[src/rtl/debug_pkg.sv]
// Shared definitions for the debug unit: default widths, assembler state
// encoding and the symbol-count width helper.
package debug_pkg;

  localparam int DEBUG_WORD_WIDTH = 32;
  localparam int UART_DATA_WIDTH  = 8;

  typedef enum logic [0:0] {
    ST_COLLECT = 1'b0,
    ST_FULL    = 1'b1
  } asm_state_t;

  // Bits needed to hold a symbol count ranging over 0..n inclusive.
  function automatic int count_width(input int n);
    return $clog2(n + 1);
  endfunction

endpackage

[src/rtl/rx_word_assembler_idle_timer.sv]
// Idle counter for the word assembler: strobes expire on the cycle the
// enabled count would reach TIMEOUT_CYCLES, then restarts from zero.
module idle_timer #(
  parameter int TIMEOUT_CYCLES = 100000
) (
  input  logic clk,
  input  logic reset_n,
  input  logic clear,
  input  logic enable,
  output logic expire
);

  localparam int TW = $clog2(TIMEOUT_CYCLES + 1);

  logic [TW-1:0] cnt;

  assign expire = enable && (cnt == TW'(TIMEOUT_CYCLES - 1));

  // Saturating idle count; holds while disabled so a FULL word freezes it.
  always_ff @(posedge clk) begin
    if (!reset_n) begin
      cnt <= {TW{1'b0}};
    end else if (clear || expire) begin
      cnt <= {TW{1'b0}};
    end else if (enable && (cnt != TW'(TIMEOUT_CYCLES))) begin
      cnt <= cnt + TW'(1);
    end else begin
      cnt <= cnt;
    end
  end

endmodule

[src/rtl/rx_word_assembler.sv]
// Packs UART symbols into WORD_WIDTH words with a one-deep output slot,
// overflow reporting, flush and an optional idle timeout.
module rx_word_assembler
  import debug_pkg::*;
#(
  parameter int DATA_WIDTH     = UART_DATA_WIDTH,
  parameter int WORD_WIDTH     = DEBUG_WORD_WIDTH,
  parameter int TIMEOUT_CYCLES = 100000,
  localparam int N  = WORD_WIDTH / DATA_WIDTH,
  localparam int CW = count_width(N)
) (
  input  logic                  i_clk,
  input  logic                  i_reset_n,
  input  logic                  i_valid,
  input  logic [DATA_WIDTH-1:0] i_data,
  input  logic                  i_msb_first,
  input  logic                  i_flush,
  output logic [WORD_WIDTH-1:0] o_word,
  output logic                  o_word_valid,
  input  logic                  i_word_ready,
  output logic                  o_overflow,
  output logic                  o_timeout,
  output logic                  o_busy,
  output logic [CW-1:0]         o_symbol_count
);

  localparam logic [WORD_WIDTH-1:0] ZERO_WORD = {WORD_WIDTH{1'b0}};
  localparam logic [CW-1:0]         ZERO_CNT  = {CW{1'b0}};

  asm_state_t            state, state_n;
  logic [WORD_WIDTH-1:0] asm_reg, asm_n, word_n;
  logic [CW-1:0]         count_n;
  logic                  msb, msb_n, word_valid_n, overflow_n, timeout_n;
  logic                  accept, expire, timer_enable;

  function automatic logic [WORD_WIDTH-1:0] place(
    input logic [WORD_WIDTH-1:0] base,
    input logic [DATA_WIDTH-1:0] sym,
    input logic [CW-1:0]         k,
    input logic                  msb_order
  );
    logic [WORD_WIDTH-1:0] res;
    int slot;
    slot = msb_order ? (N - 1 - int'(k)) : int'(k);
    res = base;
    res[slot*DATA_WIDTH +: DATA_WIDTH] = sym;
    return res;
  endfunction

  assign timer_enable = (state == ST_COLLECT) && (o_symbol_count != ZERO_CNT)
                        && !i_valid && !i_flush;

  generate
    if (TIMEOUT_CYCLES > 0) begin : g_timer
      idle_timer #(.TIMEOUT_CYCLES(TIMEOUT_CYCLES)) u_idle_timer (
        .clk    (i_clk),
        .reset_n(i_reset_n),
        .clear  (i_flush || accept),
        .enable (timer_enable),
        .expire (expire)
      );
    end else begin : g_no_timer
      assign expire = 1'b0;
    end
  endgenerate

  // Next-state: symbol packing, slot hand-off, overflow, timeout and flush.
  always_comb begin
    state_n      = state;
    asm_n        = asm_reg;
    count_n      = o_symbol_count;
    msb_n        = msb;
    word_n       = o_word;
    word_valid_n = o_word_valid && !i_word_ready;
    overflow_n   = 1'b0;
    timeout_n    = 1'b0;
    accept       = 1'b0;
    case (state)
      ST_COLLECT: begin
        if (i_flush) begin
          asm_n   = ZERO_WORD;
          count_n = ZERO_CNT;
        end else if (i_valid) begin
          accept = 1'b1;
          msb_n  = (o_symbol_count == ZERO_CNT) ? i_msb_first : msb;
          asm_n  = place((o_symbol_count == ZERO_CNT) ? ZERO_WORD : asm_reg,
                         i_data, o_symbol_count, msb_n);
          if (o_symbol_count == CW'(N - 1)) begin
            if (!o_word_valid || i_word_ready) begin
              word_n       = asm_n;
              word_valid_n = 1'b1;
              asm_n        = ZERO_WORD;
              count_n      = ZERO_CNT;
            end else begin
              state_n = ST_FULL;
              count_n = CW'(N);
            end
          end else begin
            count_n = o_symbol_count + CW'(1);
          end
        end else if (expire) begin
          asm_n     = ZERO_WORD;
          count_n   = ZERO_CNT;
          timeout_n = 1'b1;
        end else begin
          state_n = ST_COLLECT;
        end
      end
      ST_FULL: begin
        if (i_flush) begin
          state_n = ST_COLLECT;
          asm_n   = ZERO_WORD;
          count_n = ZERO_CNT;
        end else if (i_word_ready) begin
          state_n      = ST_COLLECT;
          word_n       = asm_reg;
          word_valid_n = 1'b1;
          if (i_valid) begin
            accept  = 1'b1;
            msb_n   = i_msb_first;
            asm_n   = place(ZERO_WORD, i_data, ZERO_CNT, i_msb_first);
            count_n = CW'(1);
          end else begin
            asm_n   = ZERO_WORD;
            count_n = ZERO_CNT;
          end
        end else if (i_valid) begin
          overflow_n = 1'b1;
        end else begin
          state_n = ST_FULL;
        end
      end
      default: begin
        state_n = ST_COLLECT;
        asm_n   = ZERO_WORD;
        count_n = ZERO_CNT;
      end
    endcase
  end

  // All state and outputs are registered.
  always_ff @(posedge i_clk) begin
    if (!i_reset_n) begin
      state          <= ST_COLLECT;
      asm_reg        <= ZERO_WORD;
      msb            <= 1'b0;
      o_word         <= ZERO_WORD;
      o_word_valid   <= 1'b0;
      o_overflow     <= 1'b0;
      o_timeout      <= 1'b0;
      o_busy         <= 1'b0;
      o_symbol_count <= ZERO_CNT;
    end else begin
      state          <= state_n;
      asm_reg        <= asm_n;
      msb            <= msb_n;
      o_word         <= word_n;
      o_word_valid   <= word_valid_n;
      o_overflow     <= overflow_n;
      o_timeout      <= timeout_n;
      o_busy         <= (count_n != ZERO_CNT);
      o_symbol_count <= count_n;
    end
  end

endmodule

[config.mk]
export PLATFORM = asap7
export DESIGN_NAME = rx_word_assembler
export DESIGN_NICKNAME = d
export VERILOG_FILES = /design/src/rtl/debug_pkg.sv /design/src/rtl/rx_word_assembler_idle_timer.sv /design/src/rtl/rx_word_assembler.sv
export SDC_FILE = /design/constraint.sdc
export NUM_CORES = 1
export LEC_CHECK = 0
export BUFFER_PORTS_ARGS = -buffer_cell BUFx4_ASAP7_75t_R
export CAP_MARGIN = 20
export CORE_MARGIN = 1.5
export CORE_UTILIZATION = 60
export CORNER = BC
export CTS_CLUSTER_DIAMETER = 15
export CTS_CLUSTER_SIZE = 14
export DETAILED_ROUTE_END_ITERATION = 6
export HOLD_SLACK_MARGIN = 12.0
export PLACE_DENSITY = 0.82
export SLEW_MARGIN = 20
export SYNTH_ARGS = -nofsm -noshare
export SYNTH_HDL_FRONTEND = slang
export SYNTH_SLANG_ARGS = --single-unit
[constraint.sdc]
# times in ps, capacitances in fF
create_clock -name i_clk -period 260 [get_ports i_clk]
set_input_delay 26 -clock i_clk [delete_from_list [all_inputs] [get_ports i_clk]]
set_output_delay 26 -clock i_clk [all_outputs]
set_load 1 [all_outputs]
# Word-level counts from Yosys, hierarchy flattened

Cells that the tools add are included.

Add/sub/neg operators: 5
Equality and inequality tests: 12
Shift-type cells: 4
Mux-type cells: 56
Bitwise logic cells: 3
Reduce and logical (&&, ||, !) cells: 22

Operators with widths:

| operator                                               | count |
|---|---|
| two-way mux 32 bit                                     | 15 |
| case mux 32 bit (2 select lines)                       | 2 |
| variable shift 8 x 33 -> 32 bit (first input constant) | 2 |
| variable part select 8 x 33 -> 32 bit                  | 2 |
| negator 32 -> 33 bit                                   | 1 |
| negator 5 -> 33 bit                                    | 1 |
| bitwise AND 32 bit                                     | 1 |
| bitwise mux 32 bit                                     | 1 |
| two-way mux 29 bit                                     | 1 |
| two-way mux 1 bit                                      | 24 |
| two-way mux 3 bit                                      | 7 |
| adder 17 x 1 -> 17 bit (second input constant)         | 1 |
| == test 17 bit (second input constant)                 | 1 |
| inequality test 17 bit (second input constant)         | 1 |
| inequality test 2 bit (second input constant)          | 5 |
| case mux 1 bit (2 select lines)                        | 4 |
| OR reduction 4 bit                                     | 2 |
| logical AND 1 bit                                      | 6 |
| case mux 3 bit (2 select lines)                        | 1 |
| AND reduction 6 bit                                    | 1 |
| nonzero test 3 bit                                     | 2 |
| AND reduction 5 bit                                    | 1 |
| zero test 1 bit                                        | 4 |
| inequality test 2 x 1 -> 1 bit (second input constant) | 2 |
| other kinds (11)                                       | 14 |

Register bits: 90
Input bits: 14
Output and inout port bits: 39
Logic and storage cells: 112

# Depth between registers and ports, before layout

Gate-level depths: netlist (run 1).

Word-level depth: 11
Mapped depth: 8
Mapped depth without buffers: 6

# By module

Synthesis (run 1) repeated with hierarchy kept, for this count alone.

Cells, all modules: 577
Area, all modules: 74.314 µm²

By module, submodules not included:

| module            | instances | cells an instance | area an instance (µm²) | seq. area each (µm²) |
|---|---|---|---|---|
| rx_word_assembler | 1         | 480               | 61.819                 | 21.287 |
| idle_timer        | 1         | 97                | 12.495                 | 4.957 |

# Worst setup path after synthesis (run 1)

Ideal clock, no wire load.

Path type: register -> register
Start: register g_timer.u_idle_timer.cnt[1]
End: register g_timer.u_idle_timer.cnt[15]
Library setup time: 15.2 ps
Arrival: 230.4 ps
Data required time: 244.8 ps
Setup slack: 14.4 ps
Stages on the path, launching flop included: 7
Buffers on the path: 0
Period minus slack after synthesis: 245.6 ps
Path through: DFFHQNx1 OR5x1 OR5x1 OR4x1 OR3x1 NAND2x1 AND3x2

Word-level cells in the longest chain between the ends: 4
Elaborated cells between the ends (all ways): 7
Classes of those cells: add/sub: 1; eq/ne: 2; reduce/logical: 4

RTL lines:

| what                                                                           | RTL line                           | text |
|---|---|---|
| from (decl)                                                                    | rx_word_assembler_idle_timer.sv:15 | `logic [TW-1:0] cnt;` |
| from (signal assigned)                                                         | rx_word_assembler_idle_timer.sv:22 | `cnt <= {TW{1'b0}};` |
| from (signal assigned)                                                         | rx_word_assembler_idle_timer.sv:24 | `cnt <= {TW{1'b0}};` |
| from (signal assigned)                                                         | rx_word_assembler_idle_timer.sv:26 | `cnt <= cnt + TW'(1);` |
| parallel branches: the longest is 4 deep, another holds adder 17 x 1 -> 17 bit | --                                 |  |

Parallel ways; which one is timed is not known.
A chain may end at the register's enable or synchronous reset.

# Final worst setup path (run 1)

Start: register g_timer.u_idle_timer.cnt[9]
End: register asm_reg[10]

Word-level cells in the longest chain between the ends: 4

RTL lines:

| what                                            | RTL line                           | text |
|---|---|---|
| == test 17 bit                                  | rx_word_assembler_idle_timer.sv:17 | `assign expire = enable && (cnt == TW'(TIMEOUT_CYCLES - 1));` |
| logical AND 1 bit                               | rx_word_assembler_idle_timer.sv:17 |  |
| inequality test 4 x 3 -> 1 bit (no source line) | --                                 |  |
| AND reduction 2 bit (no source line)            | --                                 |  |
| to (signal assigned)                            | rx_word_assembler.sv:155           | `asm_reg <= asm_n;` |
| to (decl)                                       | rx_word_assembler.sv:31            | `logic [WORD_WIDTH-1:0] asm_reg, asm_n, word_n;` |

Every way passes these cells.

==> results.txt, run 1 <==
* Clock slew at the register clock pins of the worst setup and hold paths: 19 ps
- After floorplanning, the core was sized to cover 120 sq um.
- Net switching power figure: 252 uW
- In this run, the number of DRC markers left after iteration 0 of detailed routing was 160.
- Total number of clock tree sinks: 90
* Row cnt: 40
- M4 Use GR: 0.0238
- The synthesized-area fraction occupied by ao, oa, aoi and oai cells came to 0.318.
- STA puts the critical path data arrival time at 288 ps.
* Required time reported for the critical path endpoint: 307 ps
* Yosys top cell by area: DFFHQNx1
- The area growth from synthesis to layout is 11.0%.
* Largest fanout on the critical path: 23
- Average footprint of a synthesized cell: 0.119 sq um
* Maximum number of pins on one net before global-route repair: 74
- TritonCTS Buffers: 9
- M3 GRT Util: 0.203
- For the pin with the worst max-slew slack, the measured transition is 179 ps.
* Aggregate routed wire length: 1.56 mm
- Internal: 708 uW
* CTS tree: done
- GRT Total Usage: 0.0964
- Reported leakage power: 0.0598 uW
* Area fraction in and, or, nand and nor cells after synthesis: 0.226
- Worst Setup Start Kind: flop
- Number of register bits inferred by synthesis: 90
- Cells after synthesis: 625
* Cell types with the largest area share after synthesis: DFFHQNx1, OA21x2, AND3x1
- The number of endpoints with negative hold slack in the final report came to 0.
- The share of total power dissipated in sequential elements is 0.552.
- Die Span Y: 14.1 um
- Utilization after layout: 0.688
* Fin crit share: 0.925
- For this run, global-route usage on M2 was measured as 0.216.
- Post-synthesis net count: 639
- Fraction of power spent switching nets: 0.263
- DR vias: 5863
- The die is 14.1 um wide.
- Of the cells placed in the final design, the portion with a size suffix greater than 1 is 0.428.
- Commonest cells after routing, fill and taps aside: OA21x2, DFFHQNx1, INVx1, AND3x1, BUFx4
- At the later pin of the worst-skew pair, clock insertion delay measures 48 ps.
- Measured against its own limit, the worst slew margin works out to 0.440.
- Combinational family with the most area after synthesis: compound AO/OA/AOI/OAI gates
* Setup Fix Bufs, Post-CTS: 0
- Max-slew violation count: 0
- Result of the run: finished, final reports clean
* RSZ-0062 raised after global routing: false
- For this configuration, the core starts out at a cell density of 0.619.
- Once detailed placement completed, the half-perimeter wirelength came to 1.07 mm.
* Clock group share of total power: 0.315
- Peak supply drop: 7.87 mV
* Area enclosed by the die boundary: 200 sq um
- Sequential area share after synthesis: 0.353
* Final antenna diode count: 0
- Number of resized instances in the post-cts repair step: 0
* Final Wtd Congestion: 0.551
- Share of Yosys cell area claimed by the top area cell type: 0.353
- In this run the deepest clock path goes through 2 buffers.
- Final Critical Period: 241 ps
- By startpoint and endpoint, the worst setup path is classified as flop to flop.
* Yosys warns: 1
- Number of nets in the final layout: 683
* Share of synthesized cell area in full adder, half adder and majority cells: 0
- The mapped netlist covers 74.4 sq um.
- The finished layout holds 753 standard cells, fillers aside.
* Total overflow reported by the global router: 0
* Setup crit end kind: flop
- Xor-xnor portion of the synthesized cell area: 0.0108
- Of the total power, combinational logic draws 0.133.
* Via count of the first global-routing pass: 5371
* Layer carrying the most global-route usage: M2
- The H-tree was split into 3 levels.
- Input and output buffers added on the ports amount to 52.
* Setup TNS after final layout: 0 ps
* Instance count after placement with tap cells included: 734
- Derived from the worst setup path, the maximum achievable clock frequency is 4160 MHz.
* Number of antenna-violating nets in the routed design: 0
- CTS Hold Buffers Added: 4
- Routed WL per cell: 2.07 um
- Using the TritonRoute via totals, the vias-per-cell ratio works out to 7.79.
- First-pass GRT wire length: 2.53 mm
* Max-cap violation count: 0
- Power Density: 11600 nW/um^2
* Endpoints failing setup: 0
- Number of iterations in the first detailed-routing pass: 4
* Commonest non-fill, non-tap cell in the layout: OA21x2
- Drt drc: 0
* Worst Clk Skew: 2.67 ps
- Top-Level Pins: 53
- Count of unique library cells instantiated by Yosys: 31
- Worst hold-check path type: input pin to flop
- In this run the clock root is driven by a BUFx4.
layout make-up:
cell class	instances	area [sq um]
clock buffer	13	1.37
sequential	90	26.2
clock inverter	2	0.146
timing repair buffer	78	7.70
tap	80	2.33
inverter	80	3.50
multi-input combinational	410	41.3
fill	636	37.5
cell usage after synthesis, drive strengths merged:
master / instances
AND2: 46
AND3: 69
AND4: 6
AND5: 2
AO21: 43
AO22: 1
AO221: 4
AO222: 6
AO31: 1
AO32: 16
AOI21: 5
BUF: 45
DFFHQN: 90
INV: 80
NAND2: 20
NAND3: 1
NOR2: 9
NOR3: 2
OA21: 97
OA211: 31
OA31: 1
OAI21: 15
OR2: 7
OR3: 11
OR4: 7
OR5: 5
XNOR2: 1
XOR2: 4
routing by layer:
metal / wire (um) / vias up
M1: - / 2282
M2: 555 / 3122
M3: 793 / 414
M4: 172 / 45
M5: 39 / 0
M6: 0 / 0
M7: 0 / -
cells by family after synthesis:
kind of cell | after synthesis
XOR/XNOR | 5
flip-flops | 90
buffers and inverters | 125
AND/OR/NAND/NOR | 185
AO/OA/AOI/OAI | 220
worst max-delay path, cell delays in order (launching register included):
cell and delay [ps]:
DFFHQNx1 44, OR2x2 26, OR5x1 37, OA31x2 25, OA21x2 40, BUFx3 29, AND2x2 17, OA21x2 16
metrics by stage:
stage	hold slack, ps	area, sq um	worst slack [ps]	power (uW)
3_5_place_dp	45.2	80.8	20.2	676
6_report	15.0	82.6	19.4	961
3_3_place_gp	43.8	80.8	22.3	675
5_1_grt	12.6	82.6	12.6	981
4_1_cts	13.9	82.6	21.4	961
2_1_floorplan	37.1	74.4	14.4	650
worst paths after layout:
path / startpoint / endpoint / slack (ps) / depth (start not counted)
setup / recovery: g_timer.u_idle_timer.cnt[9] / asm_reg[10] / 19 / 7
hold / removal: i_data[5] / asm_reg[5] / 15 / 3
setup reg to reg: g_timer.u_idle_timer.cnt[9] / asm_reg[10] / 19 / 7
hold reg to reg: g_timer.u_idle_timer.cnt[10] / g_timer.u_idle_timer.cnt[10] / 46 / 2
power by group through the flow:
| stage | Clock, uW | Sequential (uW) | Combinational, uW |
|---|---|---|---|
| floorplan | 0 | 550 | 101 |
| global placement | 0 | 551 | 124 |
| detailed placement | 0 | 551 | 125 |
| CTS | 304 | 530 | 127 |
| global route | 319 | 530 | 133 |
| finish | 303 | 530 | 128 |
Power figures use the tool's default switching activity.
==> run 2, diff against run 1 <==
SETUP_SLACK_MARGIN = 20.0   (was not set)
==> run 2 against run 1 <==
  * Via count is 0.44% lower
  * Critical path type unchanged
  * Sequential power hardly changed
  * Clock power is 6.9% higher
  * Global-route usage is 0.31 points lower
==> results.txt, run 2 (synthesized netlist as in run 1, its figures left out) <==
- Utilization after layout: 0.688 (unchanged)
- Number of antenna-violating nets in the routed design: 0 (unchanged)
- Aggregate routed wire length: 1.54 mm (-1.0%)
- The relative slew slack was 0.680 (+0.240).
- The highest ir drop seen on vdd came to 7.15 mV (-9.2%).
* Buffer depth of the longest clock path: 2 (unchanged)
- The maximum fanout count along the critical path came to 25 (+8.7%).
* RSZ-0062 raised after global routing: false
- The routed length per placed instance was 2.06 um (-0.76%).
- The delay of the slowest cell on the worst path was 53 ps (+9 ps).
* Reported leakage power: 0.0595 uW (-0.61%)
- Synthesis-to-layout area growth: 11.0% (unchanged)
- Buffer type at the clock tree root: BUFx4
* Category of cells accounting for the largest share of critical-path delay: compound AO/OA/AOI/OAI gates
* Worst Clk Skew: 3.36 ps (+0.686 ps)
- The total die area is 200 sq um (unchanged).
- The required time of the worst setup path is 309 ps (about the same).
* Initial detailed-routing violation count: 200 (+25%)
- Clock network latency to the later pin of the worst-skew pair: 49 ps (about the same)
- The library cell used most frequently in the layout, excluding fill and tap cells, is OA21x2.
- Placed cell areas: 80.5 sq um (-0.36%)
- Commonest cells after routing, fill and taps aside: OA21x2, DFFHQNx1, INVx1, AND3x1, BUFx4
* Power Density: 11900 nW/um^2 (+2.2%)
- Endpoints failing setup: 0 (unchanged)
* TritonCTS Buffers: 9 (unchanged)
* X dimension of the die: 14.1 um (unchanged)
* Fill cell total of the finished layout: 652 (+2.5%)
- The first-pass GRT wire length is 2.45 mm (-2.9%).
- Clock slew at the register clock pins of the worst setup and hold paths: 20 ps (about the same)
- Measured slew at the worst slew-check pin: 102 ps (-76.7 ps)
- The post-route fraction of the period consumed by the critical path was 0.901 (-0.0245).
* Ratio of cells with drive above 1 in the final layout: 0.426 (-0.00171)
* Die Span Y: 14.1 um (unchanged)
* Result of the run: finished, final reports clean
* Critical-path cell list: BUFx6f, NOR3x1, AO31x2, AOI21x1, BUFx3, AO32x1, AO32x1, OA21x2
- The signal arrival time at the worst endpoint came to 283 ps (-5 ps).
- GRT Total Usage: 0.0933 (-0.00306)
- Final HPWL DP: 1.04 mm (-3.3%)
* Number of iterations in the first detailed-routing pass: 4 (unchanged)
- The count of clock tree sinks came to 90 (unchanged).
- The min-delay analysis places its worst path in the category input pin to flop.
* Final antenna diode count: 0 (unchanged)
- The post-route non-filler standard cell count was 751 (-0.27%).
- Max-slew violation count: 0 (unchanged)
* Final hold violations: 0 (unchanged)
- Critical path class: flop to flop
* Setup crit end kind: flop
* Drt drc: 0 (unchanged)
* Final Wtd Congestion: 0.552 (+0.11%)
* Worst hold slack: 14.5 ps (-0.544 ps)
* Vias per cell: 7.77 (-0.18%)
- Top-Level Pins: 53 (unchanged)
- Achievable frequency: 4270 MHz (+2.7%)
- The time the worst path needs with I/O delays and setup is 234 ps (-6.37 ps).
- Setup Fix Bufs, Post-CTS: 0 (unchanged)
- Final Cell Area: 82.6 sq um (unchanged)
- The pin count of the biggest net entering global routing was 61 (-18%).
- Count of buffers from port buffering: 52 (unchanged)
- Area used by multi-input combinational logic: 41.4 sq um (+0.25%)
* Maximum level of the CTS H-tree: 3 (unchanged)
- Max-cap violation count: 0 (unchanged)
- Worst Setup Start Kind: flop
- The buffering stage count on the worst path with inverters included is 2 (+1).
- The number of rows created at floorplan was 40 (unchanged).
- TritonCTS built the clock tree.
* Number of nets in the final layout: 680 (-0.44%)
* Via count of the first global-routing pass: 5311 (-1.1%)
- The number of placed instances with taps included was 730 (-0.54%).
- The area inside the core boundary came to 120 sq um (unchanged).
* Total overflow reported by the global router: 0 (unchanged)
* Crit-path most repeated cell: AO32x1
- Highest-delay cell along the critical path: DFFHQNx1
- The total negative slack for setup checks is 0 ps (unchanged).
- The starting density of the core was 0.619 (unchanged).
* DR vias: 5837 (-0.44%)
- The flip-flop and latch area is 26.2 sq um (unchanged).
run 2: power breakdown:
part           internal [uW]  total [uW]  leakage [uW]  switching, uW
Sequential               526         530        0.0148           4.22
Clock                    139         324       0.00131            184
Combinational           55.0         128        0.0433           72.6
run 2: path summary, 6_finish.rpt:
check                               start                           end  slack [ps]  cells after the start
max                     o_symbol_count[0]                   asm_reg[27]          26                      8
min reg2reg  g_timer.u_idle_timer.cnt[10]  g_timer.u_idle_timer.cnt[10]          46                      2
max reg2reg             o_symbol_count[0]                   asm_reg[27]          26                      8
min                             i_data[5]                    asm_reg[5]          15                      3
run 2: stage by stage:
stage                     total power, uW  setup slack [ps]
after global routing                 1000              22.8
after detailed placement              676              20.3
after CTS                             981              21.5
after global placement                674              24.0
after floorplan                       650              16.5
final                                 982              25.8
run 2: routing by layer:
layer	track usage	wire, um
M2	0.207	567
M3	0.192	764
M4	0.0240	152
M5	0.0315	60
M6	0	0
M7	0	0
run 2: cell type report:
type / count / area share
clock buffer: 13 / 0.0177
clock inverter: 3 / 0.00300
inverter: 80 / 0.0424
multi-input combinational: 411 / 0.501
sequential: 90 / 0.318
tap: 80 / 0.0282
timing repair buffer: 74 / 0.0897
run 2: timing repair:
item | 4_1_cts | 5_1_grt
resized for setup | 0 | 0
hold endpoints to repair | 5 | 0
hold buffers | 4 | 0
setup endpoints to repair | 0 | 14
run 2: worst reg2reg max path, stage by stage (launching register included):
cell and delay (ps):
DFFHQNx1 53, BUFx6f 23, NOR3x1 12, AO31x2 31
AOI21x1 10, BUFx3 27, AO32x1 37, AO32x1 23
OA21x2 17
==> run 3, diff against run 2 <==
MAX_ROUTING_LAYER = M5   (was not set)
==> run 3 against run 2 <==
  * Register-to-register slack better by 2 ps
  * First-iteration DRC count up 5.0%
  * Total power up 2.8%
  * Largest cell class unchanged
  * Largest power group unchanged
  * Highest routed layer unchanged
==> results.txt, run 3 (synthesized netlist as in run 1, its figures left out) <==
- The maximum fanout count along the critical path came to 8 (-68%).
- The insertion delay of the later-clocked pin in the worst-skew pair came to 49 ps (about the same).
- Clock group share of total power: 0.347 (+0.017)
- Worst-case setup margin in the final layout: 27.6 ps (+1.83 ps)
- The buffering stage count on the worst path with inverters included was 0 (-2).
- CORE AREA: 120 sq um (unchanged)
- The count of max-cap constraint violations is 0 (unchanged).
- Setup repair after global routing left no endpoint under its margin.
* Clock slew at the register clock pins of the worst setup and hold paths: 20 ps (about the same)
- Final antenna diode count: 0 (unchanged)
* Final hold violations: 0 (unchanged)
* Synthesis-to-layout area growth: 11.4%
- The horizontal die dimension was 14.1 um (unchanged).
* Final Wtd Congestion: 0.574 (+3.9%)
- The via count of the first global-routing pass was 5349 (+0.72%).
- The wire length on M4 is 148 um (-2.6%).
- Final Non-Filler Cells: 751 (unchanged)
- Final Critical Period: 232 ps (-1.83 ps)
- The delay of the slowest cell on the worst path is 58 ps (+5 ps).
- Highest-delay cell along the critical path: DFFHQNx1
* Fraction of power consumed by combinational cells: 0.126 (-0.004)
- Routed WL per cell: 2.03 um (-1.4%)
- The hold slack came to 15.4 ps (+0.882 ps).
- Maximum level of the CTS H-tree: 3 (unchanged)
- Number of iterations in the first detailed-routing pass: 4 (unchanged)
- Sequential cell fraction of total power: 0.526 (-0.014)
* Number of nets in the final layout: 680 (unchanged)
* Top-Level Pins: 53 (unchanged)
- The final-report setup violation count came to 0 (unchanged).
- The per-cell via count in the routed design is 7.66 (-1.5%).
* Ratio of cells with drive above 1 in the final layout: 0.431 (+0.00447)
- The cell family contributing the most delay on the critical path is simple AND/OR/NAND/NOR gates.
* Crit-path most repeated cell: OR5x1
- Maximum number of pins on one net before global-route repair: 61 (unchanged)
* Result of the run: finished, final reports clean
- WL M3: 759 um (-0.65%)
- Setup TNS after final layout: 0 ps (unchanged)
* Arrival time of the worst setup path: 274 ps (-9 ps)
- The number of placed instances with taps included was 730 (unchanged).
- Number of antenna-violating nets in the routed design: 0 (unchanged)
- The reported net switching power is 260 uW (-0.47%).
- Count of buffers from port buffering: 52 (unchanged)
* Required time reported for the critical path endpoint: 301 ps (-7 ps)
- First-pass GRT wire length: 2.48 mm (+1.0%)
- The number of cells traversed by the worst register-to-register path is 6 (-2).
- The depth of the worst hold-timing path was 3 (unchanged).
- Total number of clock tree sinks: 90 (unchanged)
- Fin crit share: 0.894 (-0.00706)
* Headroom to the max-slew limit: 0.692 (+0.0122)
* Critical path class: flop to flop
- Die Span Y: 14.1 um (unchanged)
* Setup crit end kind: flop
- GRT Total Usage: 0.124 (+0.0302)
* Aggregate routed wire length: 1.52 mm (-1.4%)
- Max-slew violation count: 0 (unchanged)
* Buffer depth of the longest clock path: 2 (unchanged)
- WP depth: 6 (-2)
- The via count came to 5752 (-1.5%).
- Area enclosed by the die boundary: 200 sq um (unchanged)
- Buffer type at the clock tree root: BUFx4
* Measured slew at the worst slew-check pin: 98.5 ps (-3.89 ps)
- Achievable frequency: 4300 MHz (+0.79%)
* Setup WS pre-CTS: 24.5 ps (+4.14 ps)
- The detailed-route DRC error count is 0 (unchanged).
- Power Density: 12200 nW/um^2 (+2.4%)
- Walking the worst path, the cells encountered are OR5x1, OR5x1, OR4x1, OR3x1, NAND2x1, AND3x2.
* Commonest non-fill, non-tap cell in the layout: OA21x2
- Starting utilization of the core area: 0.619 (unchanged)
* Initial detailed-routing violation count: 210 (+5.0%)
* Reported leakage power: 0.0600 uW (+0.84%)
* Worst hold-check path type: input pin to flop
- Total overflow reported by the global router: 0 (unchanged)
- In the layout the commonest cells are OA21x2, DFFHQNx1, INVx1, AND3x1, BUFx4.
* Peak supply drop: 7.15 mV (+0.12%)
* Worst Setup Start Kind: flop
- The clock buffer count from CTS is 9 (unchanged).
- CTS tree: done
- The switching share of power is 0.258 (-0.00835).
* Row cnt: 40 (unchanged)
- The M2 routed wirelength after detailed routing came to 560 um (-1.2%).
- The post-route clock skew is 3.22 ps (-0.131 ps).
- The post-detailed-placement half-perimeter wirelength is 1.03 mm (about the same).
- The final core utilization came to 0.690 (+0.00243).
* Internal: 749 uW (+3.9%)
==> run 3: worst min-delay path: cells and delay by family <==
kind / cells / cell delay [ps]
compound gates: 1 / 19
buf+inv: 1 / 18
simple gates: 1 / 13
==> run 3: worst paths after layout <==
kind	from	end	slack, ps
hold / removal	i_data[5]	asm_reg[5]	15
setup reg to reg	g_timer.u_idle_timer.cnt[0]	g_timer.u_idle_timer.cnt[15]	28
setup / recovery	g_timer.u_idle_timer.cnt[0]	g_timer.u_idle_timer.cnt[15]	28
hold reg to reg	g_timer.u_idle_timer.cnt[10]	g_timer.u_idle_timer.cnt[10]	46
==> run 3: repair_timing <==
action                                  in CTS  in global routing
hold buffers                                 4                  0
setup buffers                                0                  1
gates resized for setup                      0                  3
endpoints found under the setup margin       0                 13
endpoints found under the hold margin        5                  0
==> run 3: power by group through the flow <==
stage	logic (uW)	registers (uW)	clock network, uW
2_1_floorplan	101	550	0
3_3_place_gp	123	551	0
3_5_place_dp	124	552	0
4_1_cts	126	531	352
5_1_grt	132	531	368
6_report	127	531	350
==> run 3: metrics by stage <==
step | cell area [sq um] | power, uW
after detailed placement | 80.6 | 676
after global routing | 82.9 | 1030
after global placement | 80.6 | 674
final | 82.9 | 1010
after floorplan | 74.4 | 650
after CTS | 82.8 | 1010
==> run 3: cell type report <==
| class | count | area (sq um) |
|---|---|---|
| clock inverters | 2 | 0.175 |
| clock buffers | 14 | 1.74 |
| fillers | 643 | 37.3 |
| flip-flops and latches | 90 | 26.3 |
| multi-input cells | 410 | 41.3 |
| inverters | 80 | 3.50 |
| repair buffers | 75 | 7.55 |
| well taps | 80 | 2.33 |
==> run 3: metal layers <==
| metal | part of all wire | global-route usage |
|---|---|---|
| M7 | 0 | - |
| M3 | 0.50 | 0.197 |
| M4 | 0.097 | 0.0192 |
| M2 | 0.37 | 0.212 |
| M5 | 0.035 | 0.0313 |
| M6 | 0 | - |
